### src/rtl/byte_striper_n_pkg.sv
`default_nettype none
// ============================================================================
// Module      : byte_striper_n_pkg
// Description : Constants and lane-count clamp shared by the striper/unstriper.
// Revision    : 1.0 - initial release
// ============================================================================
package byte_striper_n_pkg;

    localparam int c_default_data_w = 8;
    localparam int c_default_lanes  = 4;

    // Zero or oversize requests fall back to the full physical lane count.
    function automatic int clamp_lanes(input int req, input int lanes);
        return (req == 0 || req > lanes) ? lanes : req;
    endfunction

endpackage
`default_nettype wire

### src/rtl/byte_striper_n_lane_reg.sv
`default_nettype none
// ============================================================================
// Module      : byte_striper_n_lane_reg
// Description : One lane output register with write-enable and async reset.
// Revision    : 1.0 - initial release
// ============================================================================
module byte_striper_n_lane_reg
    import byte_striper_n_pkg::*;
#(
    parameter int DATA_W = c_default_data_w
) (
    input  logic              clk,
    input  logic              reset,
    input  logic              i_we,
    input  logic [DATA_W-1:0] i_d,
    output logic [DATA_W-1:0] o_q
);

    logic [DATA_W-1:0] r_q;

    always_ff @(posedge clk or posedge reset) begin
        if (reset) begin
            r_q <= '0;
        end else if (i_we) begin
            r_q <= i_d;
        end
    end

    assign o_q = r_q;

endmodule
`default_nettype wire

### src/rtl/byte_striper_n.sv
`default_nettype none
// ============================================================================
// Module      : byte_striper_n
// Description : Round-robin striper of a word stream over a run-time lane count.
// Revision    : 1.0 - initial release
// ============================================================================
module byte_striper_n
    import byte_striper_n_pkg::*;
#(
    parameter int DATA_W = c_default_data_w,
    parameter int LANES  = c_default_lanes,
    parameter int PTR_W  = (LANES > 1) ? $clog2(LANES) : 1
) (
    input  logic                    clk,
    input  logic                    reset,
    input  logic                    valid_in,
    input  logic [DATA_W-1:0]       data_in,
    input  logic [PTR_W:0]          active_lanes,
    input  logic                    flush,
    output logic [LANES*DATA_W-1:0] data_out,
    output logic [LANES-1:0]        valid_out,
    output logic [PTR_W-1:0]        lane_ptr,
    output logic                    group_done,
    output logic                    partial
);

    localparam logic [PTR_W:0]   c_lanes    = (PTR_W+1)'(LANES);
    localparam logic [PTR_W:0]   c_cnt_one  = (PTR_W+1)'(1);
    localparam logic [PTR_W-1:0] c_ptr_one  = PTR_W'(1);
    localparam logic [LANES-1:0] c_lane_one = LANES'(1);

    logic [PTR_W-1:0] r_ptr;
    logic [PTR_W:0]   r_n;
    logic [LANES-1:0] r_valid_out;
    logic             r_group_done;
    logic             r_partial;

    logic [PTR_W:0]   w_req_n;
    logic [PTR_W:0]   w_n;
    logic             w_last;
    logic [PTR_W-1:0] w_post;
    logic [LANES-1:0] w_onehot;

    assign w_req_n = (PTR_W+1)'(clamp_lanes(int'(active_lanes), LANES));

    // The lane count only follows the request at a group boundary, and the
    // boundary word itself already uses the newly sampled count.
    assign w_n      = (r_ptr == '0) ? w_req_n : r_n;
    assign w_last   = ({1'b0, r_ptr} == (w_n - c_cnt_one));
    assign w_post   = valid_in ? (w_last ? '0 : (r_ptr + c_ptr_one)) : r_ptr;
    assign w_onehot = valid_in ? (c_lane_one << r_ptr) : '0;

    always_ff @(posedge clk or posedge reset) begin
        if (reset) begin
            r_ptr        <= '0;
            r_n          <= c_lanes;
            r_valid_out  <= '0;
            r_group_done <= 1'b0;
            r_partial    <= 1'b0;
        end else begin
            r_n          <= w_n;
            r_ptr        <= flush ? '0 : w_post;
            r_valid_out  <= w_onehot;
            r_group_done <= valid_in && w_last;
            // A flush that leaves a nonzero post-write pointer abandons a group.
            r_partial    <= flush && (w_post != '0);
        end
    end

    for (genvar k = 0; k < LANES; k++) begin : g_lane
        byte_striper_n_lane_reg #(
            .DATA_W (DATA_W)
        ) u_lane_reg (
            .clk   (clk),
            .reset (reset),
            .i_we  (w_onehot[k]),
            .i_d   (data_in),
            .o_q   (data_out[k*DATA_W +: DATA_W])
        );
    end

    assign valid_out  = r_valid_out;
    assign lane_ptr   = r_ptr;
    assign group_done = r_group_done;
    assign partial    = r_partial;

endmodule
`default_nettype wire

### config.mk
export PLATFORM = asap7
export DESIGN_NAME = byte_striper_n
export DESIGN_NICKNAME = d
export VERILOG_FILES = /design/src/rtl/byte_striper_n_pkg.sv /design/src/rtl/byte_striper_n_lane_reg.sv /design/src/rtl/byte_striper_n.sv
export SDC_FILE = /design/constraint.sdc
export NUM_CORES = 1
export LEC_CHECK = 0
export BUFFER_PORTS_ARGS = -buffer_cell BUFx4_ASAP7_75t_R
export CAP_MARGIN = 10
export CORE_MARGIN = 1
export CORE_UTILIZATION = 30
export CORNER = TC
export DETAILED_ROUTE_END_ITERATION = 16
export PLACE_DENSITY_LB_ADDON = 0.25
export SETUP_SLACK_MARGIN = 40.0
export SLEW_MARGIN = 20
export SYNTH_ARGS = -nofsm -noshare
export SYNTH_HDL_FRONTEND = slang
export SYNTH_SLANG_ARGS = --single-unit
### constraint.sdc
# times in ps, capacitances in fF
create_clock -name clk -period 260 [get_ports clk]
set_clock_uncertainty 10 [all_clocks]
set_input_delay 52 -clock clk [delete_from_list [all_inputs] [get_ports clk]]
set_output_delay 52 -clock clk [all_outputs]
set_load 5 [all_outputs]
# Yosys cells after proc, flatten, opt, wreduce, memory -nomap -nowiden
# Cells that the tools add are included.
# W data, S select, Z words.
# totals
reg_bits,43
latchBits,0
mem_bits_rw,0
mem_bits_ro,0
out_inout_bits,40
elab_cells,26
mem_count,0
# classes
add_sub_neg,2
multipliers,0
n_div,0
n_lt_le_gt_ge,1
eq_ne,1
shift,1
mux,6
bitwise_logic,0
reduce_logical,6
# ops
operator,count
$mux W2,3
$mux W3,2
$mux W4,1
$shl A1 B2 Y4 const A,1
$eq A2 B3 Y1,1
$gt A3 B3 Y1 const B,1
$logic_not A3 Y1,1
$sub A3 B1 Y3 const B,1
$add A2 B1 Y2 const B,1
$logic_and A1 B1 Y1,2
$logic_not A2 Y1,1
$reduce_bool A2 Y1,1
$logic_or A1 B1 Y1,1

# Longest topological paths before layout
# Gate-level depths: netlist of the first run.
# logic_depth
depth_word,10
ltp_mapped,6
depth_no_buf,5

# Modules after synthesis
# From an unflattened synthesis of the first run, not the netlist that was laid out.
# hier_totals
hier_cells,241
area_unflattened_um2,32.105
# modules_own_cells
mod,n_inst,cells_each,area_each_um2,seq_area_each_um2
byte_striper_n_lane_reg,4,44,5.686,3.033
byte_striper_n,1,65,9.360,4.170

# Least setup slack after synthesis of the first run
# No wires, ideal clock.
# synth_path
path_kind,register to register
start,register r_ptr[0] (netlist: lane_ptr[0])
end,register r_partial (netlist: partial)
setup_ps,8.4
arrival_ps,252.8
required_time_ps,241.6
slack_ps,-11.1
path_stages_with_launch,7
n_path_buf,1
path_cell_list,DFFASRHQNx1 BUFx3 INVx1 AND4x1 NAND2x1 OA211x2 OA21x2
# synth_via
elab_chain_cells,8
# synth_rtl
element,line,rtl
start: declaration,byte_striper_n.sv:32,logic [PTR_W-1:0] r_ptr;
start signal: assignment,byte_striper_n.sv:62,r_ptr <= flush ? '0 : w_post;
$logic_not A2 Y1,byte_striper_n.sv:48,assign w_n = (r_ptr == '0) ? w_req_n : r_n;
$mux W3,byte_striper_n.sv:48,
$sub A3 B1 Y3,byte_striper_n.sv:49,"assign w_last = ({1'b0, r_ptr} == (w_n - c_cnt_one));"
$eq A2 B3 Y1,byte_striper_n.sv:49,
$mux W2,byte_striper_n.sv:50,assign w_post = valid_in ? (w_last ? '0 : (r_ptr + c_ptr_one)) : r_ptr;
$mux W2 (*),byte_striper_n.sv:50,
$reduce_bool A2 Y1 (*),byte_striper_n.sv:66,r_partial <= flush && (w_post != '0);
$logic_and A1 B1 Y1 (*),byte_striper_n.sv:66,
end signal: assignment,byte_striper_n.sv:66,
end: declaration,byte_striper_n.sv:36,logic r_partial;
# Mark *: on every way between the ends. The rest lies on a longest branch, timed or not.
# A chain may end at the register's enable or synchronous reset.

# Worst setup path after layout of the first run
# layout_path
start,register r_ptr[1] (netlist: lane_ptr[1])
end,register r_ptr[1] (netlist: lane_ptr[1])
# layout_via
elab_chain_cells,7
# layout_rtl
element,line,rtl
$logic_not A2 Y1,byte_striper_n.sv:48,
$mux W3,byte_striper_n.sv:48,
named net w_n[2],byte_striper_n.sv:39,logic [PTR_W:0] w_n;
$sub A3 B1 Y3,byte_striper_n.sv:49,
$eq A2 B3 Y1,byte_striper_n.sv:49,
$mux W2 (2 in series),byte_striper_n.sv:50,
$mux W2,byte_striper_n.sv:62,
# The timed path passes the listed nets, and every way through them passes these cells.

==> reports/results.txt, run 1 <==
Setup CP Type -> flop to flop
cells after synthesis -> 198
Comb power frac -> 0.580
Crit. End Element -> flop
RSZ-0062 raised after global routing -> true
Iter 0 DRT Violations -> 50
Post-DP HPWL -> 459 um
initial core utilization -> 0.304
wire length on M4 -> 61 um
CTS tree -> built
Layout fillers -> 498
largest cells by area after synthesis -> DFFASRHQNx1, OA21x2, INVx1, OR2x2, OR3x1
Port Buffers -> 54
routability cong. -> 0.522
# IOs -> 55
CP max FO -> 4
Max-Slew Margin vs Limit -> 0.782
Core Footprint -> 95.0 um^2
Max IR drop VDD -> 8310 uV
Final WS setup -> -9.85 ps
vias in the first global route -> 2169
antenna cells -> 0
largest stage delay on the critical path -> 67 ps
site row count -> 36
final hold slack -> 11.8 ps
first-pass GRT wire length -> 1.07 mm
hold endpoint -> r_n[1]
post-synthesis sequential area ratio -> 0.565
number of remaining DRC errors -> 0
layout cell share with drive strength beyond 1 -> 0.613
count leader, synth -> INVx1
DIE WIDTH -> 11.8 um
Reg-to-Reg Start -> lane_ptr[1]
Unique masters post-synth -> 24
Clock Latency Late Sink -> 54 ps
Reg power frac -> 0.305
crit start category -> flop
Die ar. -> 139 um^2
post-layout util -> 0.494
MaxCap Viol Count -> 0
CTS root buf -> BUFx2
reg2reg end -> lane_ptr[1]
Syn. warnings -> 1
Psw -> 0.341 mW
R2R setup slack -> -10 ps
FMAX -> 3710 MHz
Fin. Hold Viols -> 0
Area Overhead vs Synth -> 62.6%
status -> finished, violations left
synthesized cell area -> 28.8 um^2
failing checks -> negative setup slack
largest area contributor in the synthesized netlist -> DFFASRHQNx1
clock share of power -> 0.115
# setup viols final -> 4
Critical Path Slowest Stage Cell -> DFFASRHQNx1
NumNets Final -> 366
Worst Path Arrival -> 304 ps
drt pass-1 iters -> 4
via count -> 2353
Top FF cell, synth -> DFFASRHQNx1
# H-tree levels -> 2
Async SR Flop Fraction -> 1.00
total congestion overflow -> 0
hold depth -> 3
worst r2r path cells -> 7
switching share of power -> 0.355
routed length per placed instance -> 1.65 um
final slew viol count -> 0
Critical path buffers and inverters -> 2
Slew @ Worst Pin -> 69.6 ps
period utilization -> 1.04
HP Class -> primary input to flop
Sink Count -> 43
Final ANT Viol Nets -> 0
Clock Path Buffers -> 2
syn_area_per_cell -> 0.146 um^2
Clock Pin Slew Worst Setup and Hold Paths -> 38 ps
Crit path required time -> 294 ps
DR WL M3 -> 338 um
Leakage -> 41.4 nW
crit path cell chain -> BUFx6f, BUFx6f, OA211x2, AOI22x1, OR4x1, OA211x2, OA31x2
total track usage -> 0.0625
Synth top cells by count -> INVx1, DFFASRHQNx1, OA21x2, OR2x2, OR3x1
pwr dens -> 20500 nW/um^2
Vias per Instance -> 5.56
CTS Buf Count -> 5
M2 wire length -> 269 um
Post-Route WL -> 697 um
post-synth top area share -> 0.565
Internal Power -> 0.620 mW
Die Height -> 11.8 um
Seq cells post-synth -> 43
largest net degree at the start of global routing -> 18
min Tclk post-route -> 270 ps
delay-heaviest family, CP -> compound AO/OA/AOI/OAI gates
Hold Startpoint -> active_lanes[1]
flip-flops by register name (all words and copies together), names as in the netlist:
signal and cells:
valid_out 4, lane_ptr 2, partial 1, group_done 1, r_n 3, g_lane.u_lane_reg.o_q 32
cells in the final DEF, fill, tap and decap left out, types with 2 or more instances in the layout:
master and instances:
OA21x2 37, BUFx2 6, BUFx4 14, INVx4 4, INVx2 28, BUFx6f 48, INVx1 17, AND2x4 2
BUFx3 37, BUFx4f 2, TIEHIx1 43, DFFASRHQNx1 43, AND4x1 2, AO21x1 9, OR2x2 18, BUFx12f 2
OR3x1 10, NOR2x1 4, NAND2x2 3, OA211x2 4, NAND2x1 2, OAI21x1 2, OR3x2 2
power by group through the flow:
stage | combinational, mW | clock (mW) | sequential [mW]
after floorplan | 0.267 | 0 | 0.289
after detailed placement | 0.399 | 0 | 0.291
final | 0.557 | 0.110 | 0.293
after global routing | 0.577 | 0.116 | 0.296
after global placement | 0.397 | 0 | 0.291
after CTS | 0.516 | 0.111 | 0.289
worst max-delay path by stage:
stage               cells past startpoint          end        start  slack, ps
floorplan                               6  lane_ptr[1]  lane_ptr[0]         -3
global placement                        5  lane_ptr[1]  lane_ptr[0]          3
detailed placement                      5  lane_ptr[1]  lane_ptr[0]        0.7
CTS                                     7  lane_ptr[1]  lane_ptr[1]         -8
global route                            7  lane_ptr[1]  lane_ptr[1]        -15
finish                                  7  lane_ptr[1]  lane_ptr[1]        -10
final cells by class:
cell class	instances	area [um^2]	share of cell area
clock buffer	7	0.744	0.0159
inverter	48	2.70	0.0575
multi-input combinational	103	10.5	0.223
sequential	43	16.3	0.348
tap	72	2.10	0.0448
tie	43	1.88	0.0401
timing repair buffer	104	12.5	0.266
timing repair inverter	3	0.204	0.00435
layer usage:
layer	track usage	share of wire	vias up
M7	0	0	-
M6	0	0	0
M5	0.0214	0.037	0
M4	0.0218	0.088	34
M3	0.123	0.48	118
M2	0.140	0.39	1318
M1	-	-	883
worst min-delay path: stages:
cell,delay (ps)
BUFx4,23
NAND2x1,11
OAI21x1,9
what timing repair did:
action / 4_1_cts / 5_1_grt
gates cloned: 6 / 2
resized for setup: 102 / 34
hold buffers: 0 / 1
pin swaps: 14 / 12
endpoints found under the hold margin: 0 / 2
setup buffers: 24 / 16
endpoints found under the setup margin: 77 / 80
cells by family after synthesis:
group / after synthesis / share of synthesized area
compound gates: 55 / 0.199
buf+inv: 55 / 0.0945
flops: 43 / 0.565
simple gates: 43 / 0.134
xor+xnor: 1 / 0.00556
other cells: 1 / 0.00152
metrics by stage:
step | setup WS, ps | TNS, ps | power, mW | cells | cell area (um^2)
after detailed placement | 0.688 | 0 | 0.689 | 367 | 38.6
final | -9.85 | -28.2 | 0.961 | 423 | 46.9
after global placement | 2.55 | 0 | 0.688 | 367 | 38.6
after CTS | -7.96 | -20.3 | 0.915 | 404 | 44.4
after global routing | -15.4 | -55.1 | 0.990 | 423 | 46.9
after floorplan | -2.91 | -2.91 | 0.556 | 240 | 30.9
(Power assumes the default switching activity.)
==> run 2: changes to the inputs <==
--- a/config.mk
+++ b/config.mk
@@ -7,7 +7,7 @@
 export LEC_CHECK = 0
 export BUFFER_PORTS_ARGS = -buffer_cell BUFx4_ASAP7_75t_R
 export CAP_MARGIN = 10
-export CORE_MARGIN = 1
+export CORE_MARGIN = 1.2
 export CORE_UTILIZATION = 30
 export CORNER = TC
 export DETAILED_ROUTE_END_ITERATION = 16
==> constraint.sdc (replaced) <==
# times in ps, capacitances in fF
create_clock -name clk -period 260 [get_ports clk]
set_clock_uncertainty 10 [all_clocks]
set_input_delay 39 -clock clk [delete_from_list [all_inputs] [get_ports clk]]
set_output_delay 39 -clock clk [all_outputs]
set_load 5 [all_outputs]
==> reports/results.txt, run 2 (synthesis gave the netlist of run 1 again) <==
final hold slack -> 3.16 ps
number of remaining DRC errors -> 0
CP max FO -> 6
Area Overhead vs Synth -> 49.4%
status -> completed
via count -> 2201
Sink Count -> 43
Post-DP HPWL -> 484 um
min Tclk post-route -> 258 ps
drt pass-1 iters -> 3
post-layout util -> 0.469
# IOs -> 55
Crit. End Element -> flop
total congestion overflow -> 0
CTS Buf Count -> 5
routed length per placed instance -> 1.63 um
site row count -> 35
Worst Path Arrival -> 286 ps
Vias per Instance -> 5.41
crit start category -> flop
pwr dens -> 19600 nW/um^2
Fin. Hold Viols -> 0
RSZ-0062 raised after global routing -> true
HP Class -> primary input to flop
register area -> 16.3 um^2
NumNets Final -> 351
Highest Signal Layer -> M5
Die Height -> 12.2 um
largest net degree at the start of global routing -> 23
period utilization -> 0.993
antenna cells -> 0
Clock Latency Late Sink -> 55 ps
CTS tree -> built
pre-CTS setup slack -> -7.63 ps
final setup TNS -> 0 ps
total track usage -> 0.0550
Setup CP Type -> flop to flop
final slew viol count -> 0
commonest cells after routing, fill and taps aside -> DFFASRHQNx1, TIEHIx1, INVx1, OA21x2, BUFx4
Crit path required time -> 288 ps
routability cong. -> 0.509
area of the multi-input gates -> 10.1 um^2
Port Buffers -> 54
Post-Route WL -> 664 um
wire length on M4 -> 61 um
# H-tree levels -> 2
MaxCap Viol Count -> 0
max reg flops -> 32
vias in the first global route -> 2053
Clock Path Buffers -> 2
Final WS setup -> 1.83 ps
Max-Slew Margin vs Limit -> 0.699
first-pass GRT wire length -> 1.05 mm
Clock Pin Slew Worst Setup and Hold Paths -> 41 ps
Core Footprint -> 91.9 um^2
CTS root buf -> BUFx2
Final ANT Viol Nets -> 0
M2 wire length -> 240 um
Slew @ Worst Pin -> 96.4 ps
Iter 0 DRT Violations -> 69
FMAX -> 3870 MHz
# setup viols final -> 0
Leakage -> 33.8 nW
Max IR drop VDD -> 5130 uV
initial core utilization -> 0.314
DR WL M3 -> 329 um
Die ar. -> 149 um^2
layout cell share with drive strength beyond 1 -> 0.531
DIE WIDTH -> 12.2 um
Layout fillers -> 514
==> run 2: per-layer routing <==
layer | global-route usage | vias to the layer above
M3 | 0.115 | 127
M7 | 0 | -
M1 | - | 849
M6 | 0 | 0
M2 | 0.119 | 1190
M4 | 0.0160 | 35
M5 | 0.0186 | 0
==> run 2: through the flow <==
step	area [um^2]	power, mW	std cells
2_1_floorplan	30.9	0.556	240
3_3_place_gp	38.5	0.689	365
3_5_place_dp	38.5	0.692	365
4_1_cts	41.3	0.811	391
5_1_grt	43.1	0.872	407
6_report	43.1	0.845	407
==> run 2: layout make-up <==
| class | count | area share |
|---|---|---|
| Clock buffer | 7 | 0.0149 |
| Tap cell | 70 | 0.0474 |
| Timing Repair Buffer | 94 | 0.223 |
| Timing Repair inverter | 1 | 0.00237 |
| Multi-Input combinational cell | 100 | 0.234 |
| Clock inverter | 1 | 0.00203 |
| Inverter | 48 | 0.0541 |
| Sequential cell | 43 | 0.378 |
| Tie cell | 43 | 0.0437 |
==> run 2: final timing paths <==
| check | start | slack [ps] | endpoint | depth (start not counted) |
|---|---|---|---|---|
| max | lane_ptr[0] | 2 | lane_ptr[1] | 6 |
| min | data_in[4] | 3 | g_lane[2].u_lane_reg.o_q[4] | 2 |
| max reg2reg | lane_ptr[0] | 2 | lane_ptr[1] | 6 |
| min reg2reg | r_n[2] | 51 | r_n[2] | 1 |
| max in group asynchronous | reset | 149 | g_lane[3].u_lane_reg.o_q[3] | 4 |
| min in group asynchronous | reset | 11 | g_lane[1].u_lane_reg.o_q[0] | 3 |
==> run 2: where the power goes <==
| group | internal, mW | leakage, nW | switching [mW] | total, mW |
|---|---|---|---|---|
| registers | 0.264 | 7.72 | 0.0192 | 0.284 |
| logic | 0.225 | 25.3 | 0.231 | 0.456 |
| clock network | 0.0414 | 0.819 | 0.0647 | 0.106 |
==> run 2: worst max-delay path: stages (launching register included) <==
cell and delay, ps:
DFFASRHQNx1 68, BUFx6f 25, OA211x2 36, AOI22x1 17, OR4x1 27, OA211x2 30
OA31x2 26
==> run 2: repair_timing <==
item,in CTS,in global routing
setup buffers,7,13
endpoints found under the setup margin,42,66
hold buffers,8,3
hold endpoints to repair,26,3
pin swaps,14,6
cloned,3,0
resized for setup,22,24
